File: src/rtl/baluga_pkg.sv
// Shared definitions for the BaLuGa core: datapath widths, opcode field
// position and the fetch state encoding.
package baluga_pkg;

    localparam int ADDR_W  = 8;
    localparam int INSTR_W = 9;

    localparam int OPC_MSB = 8;
    localparam int OPC_LSB = 5;
    localparam int OPC_W   = 4;

    localparam logic [OPC_W-1:0] HALT_OPCODE = 4'b1111;

    typedef enum logic [1:0] {
        IDLE,
        RUN,
        HALT
    } fetch_state_t;

endpackage

File: src/rtl/fetch_sequencer.sv
// BaLuGa instruction-fetch controller: PC, ROM addressing, registered output stage.
// Define FETCH_PERF_CNT_EN to build the saturating fetched-instruction counter.
module fetch_sequencer #(
    parameter int                      ADDR_W      = baluga_pkg::ADDR_W,
    parameter int                      INSTR_W     = baluga_pkg::INSTR_W,
    parameter logic [ADDR_W-1:0]       START_ADDR  = 8'd0,
    parameter logic [baluga_pkg::OPC_W-1:0] HALT_OPCODE = baluga_pkg::HALT_OPCODE
) (
    input  logic               clock,
    input  logic               reset_n,
    input  logic               start,
    output logic [ADDR_W-1:0]  rom_address,
    input  logic [INSTR_W-1:0] rom_instruction,
    output logic [INSTR_W-1:0] instr_out,
    output logic [ADDR_W-1:0]  instr_pc,
    output logic               instr_valid,
    input  logic               instr_ready,
    input  logic               redirect_valid,
    input  logic [ADDR_W-1:0]  redirect_target,
    output logic               halted,
    output logic [15:0]        fetch_count
);
    import baluga_pkg::*;

    fetch_state_t      state;
    fetch_state_t      state_next;
    logic [ADDR_W-1:0] pc;
    logic              load;
    logic              redirect_take;
    logic              start_take;

    always_comb begin
        state_next    = state;
        load          = 1'b0;
        redirect_take = 1'b0;
        start_take    = 1'b0;
        case (state)
            IDLE: begin
                if (start) begin
                    start_take = 1'b1;
                    state_next = RUN;
                end
            end
            RUN: begin
                // Redirect outranks both the load and any halt word it would capture.
                if (redirect_valid) begin
                    redirect_take = 1'b1;
                end else if (!instr_valid || instr_ready) begin
                    load = 1'b1;
                    if (rom_instruction[OPC_MSB:OPC_LSB] == HALT_OPCODE) begin
                        state_next = HALT;
                    end
                end
            end
            HALT: begin
                if (start) begin
                    start_take = 1'b1;
                    state_next = RUN;
                end
            end
            default: state_next = IDLE;
        endcase
    end

    always_ff @(posedge clock or negedge reset_n) begin
        if (!reset_n) begin
            state <= IDLE;
        end else begin
            state <= state_next;
        end
    end

    always_ff @(posedge clock or negedge reset_n) begin
        if (!reset_n) begin
            pc          <= '0;
            instr_out   <= '0;
            instr_pc    <= '0;
            instr_valid <= 1'b0;
        end else if (load) begin
            instr_out   <= rom_instruction;
            instr_pc    <= pc;
            instr_valid <= 1'b1;
            pc          <= pc + ADDR_W'(1);
        end else if (redirect_take) begin
            pc          <= redirect_target;
            instr_valid <= 1'b0;
        end else if (start_take) begin
            pc          <= START_ADDR;
            instr_valid <= 1'b0;
        end else if (instr_valid && instr_ready) begin
            instr_valid <= 1'b0;
        end
    end

    assign rom_address = pc;
    assign halted      = (state == HALT);

`ifdef FETCH_PERF_CNT_EN
    logic [15:0] count;

    always_ff @(posedge clock or negedge reset_n) begin
        if (!reset_n) begin
            count <= '0;
        end else if (start_take) begin
            count <= '0;
        end else if (load && (count != '1)) begin
            count <= count + 16'd1;
        end
    end

    assign fetch_count = count;
`else
    assign fetch_count = '0;
`endif

endmodule

File: config.mk
export PLATFORM = asap7
export DESIGN_NAME = fetch_sequencer
export DESIGN_NICKNAME = d
export VERILOG_FILES = /design/src/rtl/baluga_pkg.sv /design/src/rtl/fetch_sequencer.sv
export SDC_FILE = /design/constraint.sdc
export NUM_CORES = 1
export LEC_CHECK = 0
export BUFFER_PORTS_ARGS = -buffer_cell BUFx2_ASAP7_75t_R
export CAP_MARGIN = 20
export CELL_PAD_IN_SITES_DETAIL_PLACEMENT = 1
export CELL_PAD_IN_SITES_GLOBAL_PLACEMENT = 1
export CORE_MARGIN = 3
export CORE_UTILIZATION = 34
export CORNER = BC
export CTS_CLUSTER_SIZE = 30
export DETAILED_ROUTE_END_ITERATION = 16
export HOLD_SLACK_MARGIN = 5.0
export PLACE_DENSITY_LB_ADDON = 0.25
export SLEW_MARGIN = 10
export SYNTH_ARGS = -nofsm -noshare
export SYNTH_HDL_FRONTEND = slang
export SYNTH_SLANG_ARGS = --single-unit
File: constraint.sdc
# times in ps, capacitances in fF
create_clock -name clock -period 167 [get_ports clock]
set_input_delay 16.7 -clock clock [delete_from_list [all_inputs] [get_ports clock]]
set_output_delay 16.7 -clock clock [all_outputs]
set_load 5 [all_outputs]
File: asap7_excerpts/config.mk
# Excerpt of asap7/config.mk
# A value set with ?= is a default, which the design's own settings replace.
export DONT_USE_CELLS          = *x1p*_ASAP7* *xp*_ASAP7*
export DONT_USE_CELLS          += SDF* ICG*
export IO_PLACER_H             ?= M4
export IO_PLACER_V             ?= M5
export MIN_ROUTING_LAYER       ?= M2
export MIN_CLK_ROUTING_LAYER   ?= M4
export MAX_ROUTING_LAYER       ?= M7
File: asap7_excerpts/tech.lef
# Excerpt of asap7/lef/asap7_tech_1x_201209.lef
LAYER M2
  TYPE ROUTING ;
  DIRECTION HORIZONTAL ;
  WIDTH 0.018 ;
  PITCH 0.045 0.036 ;
END M2
LAYER M3
  TYPE ROUTING ;
  DIRECTION VERTICAL ;
  PITCH 0.036 ;
  WIDTH 0.018 ;
END M3
LAYER M4
  TYPE ROUTING ;
  DIRECTION HORIZONTAL ;
  PITCH 0.048 ;
  WIDTH 0.024 ;
END M4
LAYER M5
  TYPE ROUTING ;
  DIRECTION VERTICAL ;
  PITCH 0.048 ;
  WIDTH 0.024 ;
END M5
LAYER M6
  TYPE ROUTING ;
  DIRECTION HORIZONTAL ;
  PITCH 0.064 ;
  WIDTH 0.032 ;
END M6
LAYER M7
  TYPE ROUTING ;
  DIRECTION VERTICAL ;
  PITCH 0.064 ;
  WIDTH 0.032 ;
  TYPE ROUTING ;
  DIRECTION VERTICAL ;
END M7
# Excerpt of asap7/lef/asap7sc7p5t_28_R_1x_220121a.lef
SITE asap7sc7p5t
  CLASS CORE ;
  SIZE 0.054 BY 0.270 ;
END asap7sc7p5t
File: asap7_excerpts/setRC.tcl
# Excerpt of asap7/setRC.tcl
# kohm/um and fF/um, for estimates until the routed wires are extracted.
set_layer_rc -layer M2 -resistance 4.62311E-02 -capacitance 1.84542E-01
set_layer_rc -layer M3 -resistance 3.63251E-02 -capacitance 1.53955E-01
set_layer_rc -layer M4 -resistance 2.03083E-02 -capacitance 1.89434E-01
set_layer_rc -layer M5 -resistance 1.93005E-02 -capacitance 1.71593E-01
set_layer_rc -layer M6 -resistance 1.18619E-02 -capacitance 1.76146E-01
set_layer_rc -layer M7 -resistance 1.25311E-02 -capacitance 1.47030E-01
set_wire_rc -signal -resistance 3.23151E-02 -capacitance 1.73323E-01
set_wire_rc -clock -resistance 5.13971E-02 -capacitance 1.44549E-01
File: asap7_excerpts/cells.lib
/* Excerpt of the cell library that the flow read, with its values unchanged. It holds, for a
   selection of cell families, the type with the most instances after synthesis of the first run.
   Some cells of the worst setup path after layout of the first run are included. Some of that
   path's arcs have their delay table, with only the index points near the path's slews and loads.
   Where several tables fit an arc's edges, the slowest sets its delay; tables that set no delay on
   this path are left out. All files have the units and conditions of the first. Everything else is
   left out. */
/* asap7/lib/NLDM/asap7sc7p5t_AO_RVT_FF_nldm_211120.lib.gz */
library (asap7sc7p5t_AO_RVT_FF_nldm_211120) {
  delay_model : table_lookup;
  capacitive_load_unit (1,ff);
  leakage_power_unit : "1pW";
  time_unit : "1ps";
  voltage_unit : "1V";
  input_threshold_pct_fall : 50;
  input_threshold_pct_rise : 50;
  nom_temperature : 0;
  nom_voltage : 0.77;
  output_threshold_pct_fall : 50;
  output_threshold_pct_rise : 50;
  slew_lower_threshold_pct_fall : 10;
  slew_lower_threshold_pct_rise : 10;
  slew_upper_threshold_pct_fall : 90;
  slew_upper_threshold_pct_rise : 90;
  operating_conditions (PVT_0P77V_0C) {
    process : 1;
    temperature : 0;
    voltage : 0.77;
  }
  lu_table_template (delay_template_7x7_x1) {
    variable_1 : input_net_transition;
    variable_2 : total_output_net_capacitance;
  }
  cell (AO222x2_ASAP7_75t_R) {
    area : 0.17496;
    pin (Y) {
      direction : output;
      function : "(A1 * A2) + (B1 * B2) + (C1 * C2)";
      timing () {
        related_pin : "A2";
        timing_sense : positive_unate;
        timing_type : combinational;
        when : "(A1 * !B1 * !B2 * !C1 * !C2)";
        cell_rise (delay_template_7x7_x1) {
          index_1 ("10, 20");
          index_2 ("1.44, 2.88, 5.76");
          values ( \
            "20.9039, 23.6121, 28.1658", \
            "22.8277, 25.5334, 30.069" \
          );
        }
      }
    }
    pin (A1) {
      direction : input;
      capacitance : 0.612009;
      rise_capacitance : 0.604263;
      fall_capacitance : 0.612009;
    }
    pin (A2) {
      direction : input;
      capacitance : 0.577875;
      rise_capacitance : 0.577875;
      fall_capacitance : 0.577731;
    }
    pin (B1) {
      direction : input;
      capacitance : 0.608173;
      rise_capacitance : 0.601094;
      fall_capacitance : 0.608173;
    }
    pin (B2) {
      direction : input;
      capacitance : 0.561761;
      rise_capacitance : 0.561761;
      fall_capacitance : 0.56087;
    }
    pin (C1) {
      direction : input;
      capacitance : 0.652363;
      rise_capacitance : 0.652363;
      fall_capacitance : 0.652259;
    }
    pin (C2) {
      direction : input;
      capacitance : 0.609353;
      rise_capacitance : 0.609353;
      fall_capacitance : 0.602179;
    }
  }
}
/* asap7/lib/NLDM/asap7sc7p5t_INVBUF_RVT_FF_nldm_220122.lib.gz */
library (asap7sc7p5t_INVBUF_RVT_FF_nldm_211120) {
  lu_table_template (delay_template_7x7_x1) {
    variable_1 : input_net_transition;
    variable_2 : total_output_net_capacitance;
  }
  cell (BUFx2_ASAP7_75t_R) {
    area : 0.0729;
    leakage_power () {
      value : 86.9786;
    }
    pin (Y) {
      direction : output;
      function : "A";
    }
    pin (A) {
      direction : input;
      capacitance : 0.577042;
      rise_capacitance : 0.577042;
      fall_capacitance : 0.576706;
    }
  }
  cell (BUFx3_ASAP7_75t_R) {
    area : 0.08748;
    pin (Y) {
      direction : output;
      function : "A";
      timing () {
        related_pin : "A";
        timing_sense : positive_unate;
        timing_type : combinational;
        cell_rise (delay_template_7x7_x1) {
          index_1 ("5, 10, 20, 40");
          index_2 ("1.44, 2.88");
          values ( \
            "11.5991, 13.2707", \
            "13.1278, 14.7776", \
            "15.8255, 17.495", \
            "19.397, 21.1285" \
          );
        }
      }
    }
    pin (A) {
      direction : input;
      capacitance : 0.693513;
      rise_capacitance : 0.693366;
      fall_capacitance : 0.693513;
    }
  }
  cell (BUFx6f_ASAP7_75t_R) {
    area : 0.1458;
    pin (Y) {
      direction : output;
      function : "A";
      timing () {
        related_pin : "A";
        timing_sense : positive_unate;
        timing_type : combinational;
        cell_rise (delay_template_7x7_x1) {
          index_1 ("5, 10, 20");
          index_2 ("5.76, 11.52, 23.04");
          values ( \
            "12.8783, 15.8158, 21.211", \
            "14.4453, 17.3573, 22.7503", \
            "17.0001, 19.9247, 25.3504" \
          );
        }
      }
    }
    pin (A) {
      direction : input;
      capacitance : 1.33316;
      rise_capacitance : 1.33316;
      fall_capacitance : 1.32962;
    }
  }
  cell (INVx1_ASAP7_75t_R) {
    area : 0.04374;
    leakage_power () {
      value : 32.6162;
    }
    pin (Y) {
      direction : output;
      function : "!A";
    }
    pin (A) {
      direction : input;
      capacitance : 0.683716;
      rise_capacitance : 0.683678;
      fall_capacitance : 0.683716;
    }
  }
}
/* asap7/lib/NLDM/asap7sc7p5t_SIMPLE_RVT_FF_nldm_211120.lib.gz */
library (asap7sc7p5t_SIMPLE_RVT_FF_nldm_250407) {
  lu_table_template (delay_template_7x7) {
    variable_1 : input_net_transition;
    variable_2 : total_output_net_capacitance;
  }
  cell (AND2x2_ASAP7_75t_R) {
    area : 0.08748;
    pin (Y) {
      direction : output;
      function : "(A * B)";
      timing () {
        related_pin : "B";
        timing_sense : positive_unate;
        timing_type : combinational;
        cell_rise (delay_template_7x7) {
          index_1 ("10, 20, 40");
          index_2 ("1.44, 2.88");
          values ( \
            "16.0074, 18.5079", \
            "18.674, 21.1732", \
            "22.2, 24.7497" \
          );
        }
      }
    }
    pin (A) {
      direction : input;
      capacitance : 0.565527;
      rise_capacitance : 0.565527;
      fall_capacitance : 0.554236;
    }
    pin (B) {
      direction : input;
      capacitance : 0.577011;
      rise_capacitance : 0.576139;
      fall_capacitance : 0.577011;
    }
  }
}
/* asap7/lib/NLDM/asap7sc7p5t_SEQ_RVT_FF_nldm_220123.lib */
library (asap7sc7p5t_SEQ_RVT_FF_nldm_220123) {
  lu_table_template (delay_template_7x7) {
    variable_1 : input_net_transition;
    variable_2 : total_output_net_capacitance;
  }
  cell (DFFASRHQNx1_ASAP7_75t_R) {
    area : 0.37908;
    leakage_power () {
      value : 190.671;
    }
    pin (QN) {
      direction : output;
      function : "IQN";
      timing () {
        related_pin : "CLK";
        timing_sense : non_unate;
        timing_type : rising_edge;
        cell_rise (delay_template_7x7) {
          index_1 ("10, 20, 40");
          index_2 ("1.44, 2.88");
          values ( \
            "42.001, 47.8334", \
            "44.7092, 50.5411", \
            "48.6359, 54.4694" \
          );
        }
      }
    }
    pin (CLK) {
      direction : input;
      capacitance : 0.503152;
      rise_capacitance : 0.503152;
      fall_capacitance : 0.502958;
    }
    pin (D) {
      direction : input;
      capacitance : 0.623429;
      rise_capacitance : 0.623429;
      fall_capacitance : 0.620511;
    }
    pin (RESETN) {
      direction : input;
      capacitance : 0.802909;
      rise_capacitance : 0.802909;
      fall_capacitance : 0.800303;
    }
    pin (SETN) {
      direction : input;
      capacitance : 1.16446;
      rise_capacitance : 1.16211;
      fall_capacitance : 1.16446;
    }
    ff (IQN,IQNN) {
      clear : "!SETN";
      clocked_on : "CLK";
      next_state : "!D";
      preset : "!RESETN";
    }
  }
}
The excerpt's cells in the synthesized netlist of the first run
{"lib_cell": "INVx1", "n": 34, "area_um2": 1.487}
{"lib_cell": "DFFASRHQNx1", "n": 28, "area_um2": 10.614}
{"lib_cell": "BUFx2", "n": 17, "area_um2": 1.239}
{"lib_cell": "AND2x2", "n": 14, "area_um2": 1.225}
{"lib_cell": "AO222x2", "n": 1, "area_um2": 0.175}
{"lib_cell": "BUFx6f", "n": 1, "area_um2": 0.146}
{"lib_cell": "BUFx3", "n": 1, "area_um2": 0.087}
{"lib_cell": "types not in the excerpt (21)", "n": 69, "area_um2": 7.275}
{"lib_cell": "all cells", "n": 165, "area_um2": 22.249}

Worst setup path after layout of the first run, arc by arc
Loads are pin plus wire capacitance. Wire resistance can move a delay away from a plain table lookup.
{"block": "layout_launch", "path_type": "reg-to-reg", "launch_clock_arrival_ps": 38.2}
{"lib_cell": "DFFASRHQNx1", "pins": "CLK->QN", "edge_in_out": "rise->rise", "wire_delay_in_ps": 0.0, "input_transition_ps": 35.3, "fanout": 2, "load_cap_fF": 1.53, "cell_delay_ps": 48.0}
{"lib_cell": "BUFx3", "pins": "A->Y", "edge_in_out": "rise->rise", "wire_delay_in_ps": 0.1, "input_transition_ps": 18.9, "fanout": 4, "load_cap_fF": 2.84, "cell_delay_ps": 17.0}
{"lib_cell": "AND4x2", "pins": "D->Y", "edge_in_out": "rise->rise", "wire_delay_in_ps": 0.4, "input_transition_ps": 9.4, "fanout": 3, "load_cap_fF": 3.72, "cell_delay_ps": 31.6}
{"lib_cell": "BUFx6f", "pins": "A->Y", "edge_in_out": "rise->rise", "wire_delay_in_ps": 0.2, "input_transition_ps": 19.4, "fanout": 8, "load_cap_fF": 6.20, "cell_delay_ps": 16.7}
{"lib_cell": "AND2x2", "pins": "B->Y", "edge_in_out": "rise->rise", "wire_delay_in_ps": 0.9, "input_transition_ps": 10.6, "fanout": 2, "load_cap_fF": 2.10, "cell_delay_ps": 17.3}
{"lib_cell": "AO222x2", "pins": "A2->Y", "edge_in_out": "rise->rise", "wire_delay_in_ps": 0.1, "input_transition_ps": 10.4, "fanout": 1, "load_cap_fF": 0.69, "cell_delay_ps": 19.6}
{"block": "layout_capture", "arrival_time_ps": 190.1, "required_ps": 193.8, "slack_ps": 3.7}

==> metrics.md, run 1 <==
| Metric | Value |
|---|---|
| Drt wl/cell | `1.845 µm` |
| CTS Buf Count | `3` |
| Clk buf depth | `2` |
| Min cycle time layout | `163.3 ps` |
| Fin cells | `341` |
| Final nets | `306` |
| Maximum vdd drop | `a little under 0.008 V` |
| Pin count of the biggest net entering global routing | `29` |
| Final Hold Fails | `0` |
| Crit start category | `register` |
| Worst Skew | `5.123 ps` |
| Die Footprint | `198.5 µm²` |
| Initial Util | `35.32%` |
| GR Util All Layers | `3.722%` |
| Slew @ Worst Pin | `91.28 ps` |
| Iteration-0 DRC Markers | `13` |
| Congestion Overflow GR | `0` |
| RSZ-0062 raised after global routing | `false` |
| ANT cells | `0` |
| Port bufs | `between 40 and 50` |
| Worst Path Arrival | `190 ps` |
| CP max FO | `8` |
| First drt pass iteration count | `4` |
| Commonest non-fill, non-tap cell in the layout | `BUFx2` |
| Clock Latency Late Sink | `40 ps` |
| Pwr per Cell Area | `50170 mW/mm²` |
| Worst-path clk slew | `37 ps` |
| Largest area contributor in the netlist | `DFFASRHQNx1` |
| Clock tree sinks | `28` |
| Final ANT Viol Nets | `0` |
| P_leak | `14.41 nW` |
| Core area | `63.00 µm²` |
| Post-Syn Instances | `about 170` |
| Pwr Total | `0.001571 W` |
| Via count | `about 1.8k` |
| CP endpoint kind | `register` |
| Area contributors post-synth | `DFFASRHQNx1 48%, AO21x2 6.9%, INVx1 6.7%, BUFx2 5.6%, AND2x2 5.5%` |
| First-pass GRT wire length | `922 µm` |
| DRT Wirelength | `629 µm` |
| Reg2reg path depth | `5` |
| Max Slew Vio Count | `0` |
| Distinct cells, synth | `28` |
| Root Driver | `BUFx2` |
| Post-synthesis sequential area ratio | `between 40% and 50%` |
| Synth warnings | `1` |
| Kind of critical path | `register to register` |
| CP required | `194 ps` |
| Synthesized flop and latch total | `28` |
| # setup viols final | `0` |
| DR vias/cell | `5.252` |
| Height of the die | `between 10 and 15 µm` |
| CTS tree | `done` |
| Yosys top cell area share | `between 40% and 50%` |
| Layout area overhead | `40.76%` |
| Fmax | `6123 MHz` |
| DIE WIDTH | `between 10 and 15 µm` |
| Mapped cell area | `about 22 µm²` |
| Residual DRC | `0` |
| Status | `finished, final reports clean` |
| Max_slew headroom | `a little under three quarters` |
| HPWL Detailed | `499.5 µm` |
| Post-placement cell count | `303` |
| Worst Hold Class | `input port to async pin` |
| Syn avg cell area | `0.1348 µm²` |
| Most frequent cells in the layout | `77 x BUFx2, 34 x INVx1, 28 x DFFASRHQNx1, 28 x TIEHIx1` |
| Max_cap viols | `0` |
| Vias in the first global route | `1751` |
| Crit share post-route | `between 90 and 100%` |
| H-Tree Level Count | `1` |
| FP Rows | `29` |
| Share of cells above drive strength 1 | `slightly below 50%` |
| GP Congestion | `0.5053` |
| Num ports | `65` |
## logic make-up (layout without fill, tap and decap cells)
group,Yosys count,after routing,share of synthesized area [%]
other,2,44,0.3932
AND/OR/NAND/NOR,38,38,15.73
AO/OA/AOI/OAI,42,42,20.51
flip-flops,28,28,47.71
buffers and inverters,55,131,15.66
## worst max-delay path: stages (launching register included)
cell and delay, ps:
DFFASRHQNx1 48, BUFx3 17, AND4x2 32, BUFx6f 17, AND2x2 17, AO222x2 20
## sequential cells by signal, indices dropped and copies added, names as in the netlist
name / count
rom_address: 8
state: 2
instr_out: 9
instr_valid: 1
instr_pc: 8
## layer usage
metal | vias to the layer above | track usage [%] | routed length (µm)
M6 | 0 | 0 | 0
M3 | 89 | 7.058 | 275
M5 | 0 | 2.383 | 65
M4 | 46 | 2.565 | 90
M2 | 948 | 6.395 | 198
M7 | - | 0 | 0
M1 | 708 | - | -
## power breakdown
group	leakage, nW	switching [W]	internal [W]
combinational	11.0	0.000543	0.000433
clock	0.179	0.0000781	0.0000285
sequential	3.25	0.0000601	0.000429
## cells in the mapped netlist, drive strengths merged
cell type and n:
TIELO 1, AOI21 2, BUF 21, AND4 2, DFFASRHQN 28, OA31 1, AO221 1, OR2 3
OR5 1, AO21 23, AND3 1, OA21 6, AND2 14, TIEHI 1, OR4 1, AND5 1
OR3 2, AO222 1, NAND2 9, AO22 1, INV 34, AO32 7, NOR2 3, NOR3 1
## what timing repair did
action	in CTS	in global routing
gates resized for setup	1	5
hold buffers	24	1
setup endpoints to repair	1	14
gates cloned	0	1
pin swaps	0	1
hold endpoints to repair	48	1
setup buffers	0	8
## layout make-up
class / instances / area (µm²)
fillers: 495 / 31.68
flip-flops and latches: 28 / 10.61
multi-input cells: 80 / 8.077
repair buffers: 93 / 7.232
tie cells: 44 / 1.925
well taps: 58 / 1.691
inverters: 34 / 1.487
clock buffers: 3 / 0.2187
clock inverters: 1 / 0.07290
## path summary, 6_finish.rpt
| path | startpoint | endpoint | slack, ps |
|---|---|---|---|
| setup / recovery | state[1] | rom_address[1] | 4 |
| hold / removal | reset_n | instr_pc[4] | 7 |
| setup reg to reg | state[1] | rom_address[1] | 4 |
| hold reg to reg | instr_pc[0] | instr_pc[0] | 41 |
| max in group asynchronous | reset_n | instr_out[0] | 135 |
| min in group clock | redirect_target[3] | rom_address[3] | 10 |
## through the flow
step | hold WS [ps] | setup TNS (ps) | utilization (%) | instance area (µm²) | setup WS, ps
6_report | 6.529 | 0 | 49.71 | 31.32 | 3.677
3_5_place_dp | 35.16 | 0 | 44.92 | 28.30 | 5.714
4_1_cts | 6.903 | 0 | 48.21 | 30.37 | 1.270
5_1_grt | 8.229 | 0 | 49.71 | 31.32 | 0.4894
2_1_floorplan | -0.2035 | -1.525 | - | 24.09 | -0.7660
3_3_place_gp | 34.40 | 0 | 44.92 | 28.30 | 7.891
No activity file was read; power rests on OpenSTA's default activity.
==> run 2, diff against run 1 <==
--- a/config.mk
+++ b/config.mk
@@ -9,6 +9,7 @@
 export CAP_MARGIN = 20
 export CELL_PAD_IN_SITES_DETAIL_PLACEMENT = 1
 export CELL_PAD_IN_SITES_GLOBAL_PLACEMENT = 1
+export CORE_ASPECT_RATIO = 0.75
 export CORE_MARGIN = 3
 export CORE_UTILIZATION = 34
 export CORNER = BC
==> metrics.md, run 2 (synthesized netlist as in run 1, its figures left out) <==
| Metric | Value |
|---|---|
| Dpl ws | `5.821 ps (+0.1071 ps)` |
| Final nets | `301 (-1.6%)` |
| Utilization after layout | `49.07% (-0.64 points)` |
| Crit share post-route | `97.70% (-0.099 points)` |
| Sw power | `0.0006752 W (-0.84%)` |
| Congestion Overflow GR | `0 (unchanged)` |
| Share of cells above drive strength 1 | `48.20% (-0.56 points)` |
| Share of power burned in registers | `31.4% (+0.3 points)` |
| CTS Buf Count | `3 (unchanged)` |
| Max Slew Vio Count | `0 (unchanged)` |
| ANT cells | `0 (unchanged)` |
| Critical path's largest stage delay | `47 ps (about the same)` |
| RSZ-0062 raised after global routing | `false` |
| Worst Skew | `4.593 ps (-0.5297 ps)` |
| Most frequent cells in the layout | `73 x BUFx2, 32 x INVx1, 28 x DFFASRHQNx1, 28 x TIEHIx1` |
| First drt pass iteration count | `4 (unchanged)` |
| Min cycle time layout | `163.2 ps (-0.1646 ps)` |
| Clk pwr share | `8.2% (+1.4 points)` |
| Reg2reg path depth | `5 (unchanged)` |
| CP delay by family, top | `simple AND/OR/NAND/NOR gates` |
| Final instance area | `30.76 µm² (-1.8%)` |
| HPWL Detailed | `518 µm (+3.7%)` |
| Crit path buf inv count | `1 (-1)` |
| Fin cells | `328 (-3.8%)` |
| Initial Util | `35.49% (+0.17 points)` |
| FP Rows | `25 (-14%)` |
| CP required | `194 ps (about the same)` |
| # setup viols final | `0 (unchanged)` |
| Clock Latency Late Sink | `39 ps (about the same)` |
| Height of the die | `13.01 µm (-7.7%)` |
| Final Hold Fails | `0 (unchanged)` |
| DR vias/cell | `5.433 (+3.4%)` |
| Vias in the first global route | `1796 (+2.6%)` |
| Clk buf depth | `2 (unchanged)` |
| Iteration-0 DRC Markers | `27 (+14)` |
| First-pass GRT wire length | `974 µm (+5.6%)` |
| Port bufs | `48 (unchanged)` |
| Setup TNS | `0 ps (unchanged)` |
| Critical path, cell by cell | `OR2x2 > AND4x1 > BUFx6f > AND2x2 > AO222x2` |
| Reg-to-Reg End | `rom_address[1]` |
| Commonest non-fill, non-tap cell in the layout | `BUFx2` |
| Die Footprint | `199.5 µm² (+0.50%)` |
| Sw Ratio | `43.10% (-0.24 points)` |
| CTS tree | `done` |
| Slew @ Worst Pin | `93.19 ps (+1.911 ps)` |
| Via count | `1782 (-0.50%)` |
| GP Congestion | `0.5247 (+3.8%)` |
| Worst Hold Class | `input port to async pin` |
| Biggest register | `instr_out` |
| Max_slew headroom | `70.88% (-0.60 points)` |
| Worst R2R Setup Slack | `4 ps (about the same)` |
| Residual DRC | `0 (unchanged)` |
| Cell-internal power | `0.0008914 W (+0.11%)` |
| Num ports | `65 (unchanged)` |
| Drt wl/cell | `1.954 µm (+5.9%)` |
| DRT Wirelength | `641 µm (+1.9%)` |
| Kind of critical path | `register to register` |
| Clock tree sinks | `28 (unchanged)` |
| H-Tree Level Count | `1 (unchanged)` |
| DP Area | `28.33 µm² (+0.10%)` |
| Layout area overhead | `38.27%` |
| Root Driver | `BUFx2` |
| Final worst slack | `3.842 ps (+0.1646 ps)` |
| Worst-path clk slew | `36 ps (about the same)` |
| Max_cap viols | `0 (unchanged)` |
| Critical path's slowest cell | `DFFASRHQNx1` |
| Final ANT Viol Nets | `0 (unchanged)` |
| Pin count of the biggest net entering global routing | `29 (unchanged)` |
| Number of flip-flops in the largest register | `9 (unchanged)` |
| Status | `finished, final reports clean` |
| Crit start category | `register` |
| Maximum vdd drop | `0.01089 V (+39%)` |
| Combinational power share | `60.4% (-1.7 points)` |
| CP max FO | `11 (+3)` |
| DIE WIDTH | `15.34 µm (+8.9%)` |
| Worst Path Arrival | `190 ps (about the same)` |
| Post-placement cell count | `298 (-1.7%)` |
| P_leak | `14.33 nW (-0.55%)` |
| GR Util All Layers | `3.928% (+0.21 points)` |
| Core area | `62.69 µm² (-0.49%)` |
| Crit Reg-Reg Startpoint | `instr_valid` |
| Fmax | `6129 MHz (+0.10%)` |
| Pwr per Cell Area | `50920 mW/mm² (+1.5%)` |
| CP endpoint kind | `register` |
==> run 2: layout make-up <==
type / count / area [µm²]
Inverter: 34 / 1.516
Clock buffer: 4 / 0.3937
Fill cell: 486 / 31.93
Sequential cell: 28 / 10.61
Multi-Input combinational cell: 80 / 8.063
Tie cell: 44 / 1.925
Timing Repair Buffer: 88 / 6.794
Tap cell: 50 / 1.458
==> run 2: what timing repair did <==
action,in CTS,in global routing
endpoints found under the hold margin,48,0
gates resized for setup,0,7
hold buffers,24,0
gates cloned,0,1
setup buffers,1,0
endpoints found under the setup margin,1,4
==> run 2: worst register-to-register path, delay by kind of cell, from the launching register on <==
family / cells / stage delay [ps]
simple gates: 3 / 67
flops: 1 / 47
compound gates: 1 / 20
buf+inv: 1 / 19
==> run 2: power groups by stage <==
stage	Sequential [W]	Clock, W	Combinational (W)
floorplan	0.000522	0	0.000669
global placement	0.000498	0	0.000936
detailed placement	0.000501	0	0.000940
CTS	0.000492	0.000130	0.000955
global route	0.000501	0.000139	0.00100
finish	0.000492	0.000128	0.000946
==> run 2: metal layers <==
layer	up-vias	global-route usage, %	wire length, µm
M4	45	2.335	67
M3	102	7.112	268
M7	-	0	0
M1	698	-	-
M5	0	1.549	55
M2	937	8.266	250
M6	0	0	0
==> run 2: metrics by stage <==
step	hold slack [ps]	total power [W]
2_1_floorplan	-0.2035	0.001191
3_3_place_gp	33.94	0.001434
3_5_place_dp	34.57	0.001440
4_1_cts	7.660	0.001578
5_1_grt	7.416	0.001642
6_report	8.196	0.001567
==> run 2: worst max path at each step <==
| stage | cells after the start | start | to |
|---|---|---|---|
| global placement | 5 | instr_valid | rom_address[1] |
| global route | 5 | instr_valid | rom_address[1] |
| detailed placement | 5 | state[0] | rom_address[1] |
| floorplan | 6 | instr_valid | rom_address[5] |
| CTS | 5 | state[0] | rom_address[1] |
| finish | 5 | instr_valid | rom_address[1] |
==> run 3, diff against run 2 <==
--- a/config.mk
+++ b/config.mk
@@ -10,14 +10,12 @@
 export CELL_PAD_IN_SITES_DETAIL_PLACEMENT = 1
 export CELL_PAD_IN_SITES_GLOBAL_PLACEMENT = 1
 export CORE_ASPECT_RATIO = 0.75
-export CORE_MARGIN = 3
 export CORE_UTILIZATION = 34
 export CORNER = BC
 export CTS_CLUSTER_SIZE = 30
 export DETAILED_ROUTE_END_ITERATION = 16
 export HOLD_SLACK_MARGIN = 5.0
 export PLACE_DENSITY_LB_ADDON = 0.25
-export SLEW_MARGIN = 10
 export SYNTH_ARGS = -nofsm -noshare
 export SYNTH_HDL_FRONTEND = slang
 export SYNTH_SLANG_ARGS = --single-unit
==> metrics.md, run 3 (synthesized netlist as in run 1, its figures left out) <==
| Metric | Value |
|---|---|
| Congestion Overflow GR | `0 (unchanged)` |
| Fmax | `6073 MHz (-0.92%)` |
| Sw power | `0.0006749 W (about the same)` |
| Critical path's largest stage delay | `48 ps (about the same)` |
| Worst-path clk slew | `37 ps (about the same)` |
| Clk buf depth | `2 (unchanged)` |
| Setup TNS | `0 ps (unchanged)` |
| Worst Path Arrival | `193 ps (+3 ps)` |
| Biggest register | `instr_out` |
| Worst Skew | `4.053 ps (-0.5401 ps)` |
| First-pass GRT wire length | `815 µm (-16%)` |
| DIE WIDTH | `11.34 µm (-26%)` |
| Min cycle time layout | `164.7 ps (+1.508 ps)` |
| Layout area overhead | `38.27% (unchanged)` |
| Crit share post-route | `98.60% (+0.90 points)` |
| Height of the die | `9.005 µm (-31%)` |
| Number of flip-flops in the largest register | `9 (unchanged)` |
| Sw Ratio | `43.52% (+0.42 points)` |
| Critical path, cell by cell | `OR2x2 > AND4x2 > BUFx4f > AO32x1 > AO21x2` |
| Root Driver | `BUFx2` |
| Max_slew headroom | `70.83% (about the same)` |
| # setup viols final | `0 (unchanged)` |
| Drt wl/cell | `1.521 µm (-22%)` |
| Pwr per Cell Area | `50410 mW/mm² (-1.0%)` |
| Commonest non-fill, non-tap cell in the layout | `BUFx2` |
| GR Util All Layers | `6.293% (+2.4 points)` |
| Utilization after layout | `49.07% (unchanged)` |
| Share of power burned in registers | `31.7% (+0.3 points)` |
| Final Hold Fails | `0 (unchanged)` |
| Cell-internal power | `0.0008758 W (-1.8%)` |
| CP max FO | `14 (+3)` |
| RSZ-0062 raised after global routing | `true` |
| Via count | `1818 (+2.0%)` |
| ANT cells | `0 (unchanged)` |
| Combinational power share | `61.2% (+0.8 points)` |
| Clock tree sinks | `28 (unchanged)` |
| DR vias/cell | `5.543 (+2.0%)` |
| Slew @ Worst Pin | `93.35 ps (+0.1567 ps)` |
| Status | `finished, final reports clean` |
| FP Rows | `25 (unchanged)` |
| Crit path buf inv count | `1 (unchanged)` |
| Clock Latency Late Sink | `39 ps (about the same)` |
| Iteration-0 DRC Markers | `20 (-26%)` |
| CP delay by family, top | `simple AND/OR/NAND/NOR gates` |
| Port bufs | `48 (unchanged)` |
| Pin count of the biggest net entering global routing | `29 (unchanged)` |
| Share of cells above drive strength 1 | `48.20% (unchanged)` |
| Pwr Total | `0.001551 W (-1.0%)` |
| Worst Hold Class | `input port to async pin` |
| Core area | `62.69 µm² (unchanged)` |
| Clk pwr share | `7.1% (-1.1 points)` |
| HPWL Detailed | `380.2 µm (-27%)` |
| CP required | `195 ps (about the same)` |
| Critical path's slowest cell | `DFFASRHQNx1` |
| Crit start category | `register` |
| Max_cap viols | `0 (unchanged)` |
| GP Congestion | `0.5163 (-1.6%)` |
| CP endpoint kind | `register` |
| Most frequent cells in the layout | `75 x BUFx2, 34 x INVx1, 28 x DFFASRHQNx1, 28 x TIEHIx1, 16 x TIELOx1` |
| CTS tree | `done` |
| Num ports | `65 (unchanged)` |
| Die Footprint | `102.1 µm² (-49%)` |
| P_leak | `14.23 nW (-0.69%)` |
| Initial Util | `35.49% (unchanged)` |
| Hold_ws | `7.279 ps (-0.9169 ps)` |
| Maximum vdd drop | `0.009165 V (-16%)` |
| Kind of critical path | `register to register` |
| Vias in the first global route | `1786 (-0.56%)` |
| First drt pass iteration count | `3 (-1)` |
| H-Tree Level Count | `1 (unchanged)` |
| Final ANT Viol Nets | `0 (unchanged)` |
| CTS Buf Count | `3 (unchanged)` |
| DRT Wirelength | `499 µm (-22%)` |
| Final nets | `301 (unchanged)` |
| Max Slew Vio Count | `0 (unchanged)` |
| Residual DRC | `0 (unchanged)` |
## run 3: worst min-delay path, stage by stage
cell	delay, ps
BUFx2	10
BUFx2	11
BUFx2	41
## run 3: final timing paths
path | endpoint | cells past startpoint | slack (ps) | from
worst max-delay path | rom_address[4] | 5 | 2 | instr_valid
worst min-delay path | instr_pc[2] | 3 | 7 | reset_n
worst max register to register | rom_address[4] | 5 | 2 | instr_valid
worst min register to register | instr_pc[0] | 1 | 40 | instr_pc[0]
max in group asynchronous | instr_out[0] | 3 | 135 | reset_n
min in group clock | instr_valid | 4 | 7 | instr_ready
## run 3: area by class of cell
class	count	area, µm²
Clock inverter	1	0.07290
Fill cell	488	31.93
Timing Repair Buffer	88	6.794
Tie cell	44	1.925
Clock buffer	3	0.2187
Sequential cell	28	10.61
Tap cell	50	1.458
Inverter	34	1.487
Multi-Input combinational cell	80	8.194
## run 3: per-layer routing
| metal | GRT usage [%] | vias to the layer above | routed length [µm] |
|---|---|---|---|
| M7 | 0 | - | 0 |
| M6 | 0 | 0 | 0 |
| M5 | 1.711 | 0 | 26 |
| M4 | 3.226 | 39 | 48 |
| M3 | 11.57 | 90 | 219 |
| M2 | 14.40 | 991 | 205 |
| M1 | - | 698 | - |
## run 3: what timing repair did
action / 4_1_cts / 5_1_grt
hold buffers: 25 / 0
setup buffers: 0 / 3
gates resized for setup: 1 / 6
endpoints found under the hold margin: 48 / 0
endpoints found under the setup margin: 3 / 9
## run 3: through the flow
stage	instance area [µm²]	setup WS [ps]	cells
final	30.76	2.334	328
after global routing	30.76	-1.193	328
after CTS	30.28	-0.2418	325
after detailed placement	28.15	5.188	296
after global placement	28.15	7.378	296
after floorplan	24.09	-0.7660	207
## run 3: power by group through the flow
| stage | Combinational, W | Sequential (W) | Clock (W) |
|---|---|---|---|
| floorplan | 0.000669 | 0.000522 | 0 |
| global placement | 0.000912 | 0.000501 | 0 |
| detailed placement | 0.000918 | 0.000502 | 0 |
| CTS | 0.000932 | 0.000494 | 0.000114 |
| global route | 0.000993 | 0.000499 | 0.000118 |
| finish | 0.000949 | 0.000492 | 0.000110 |
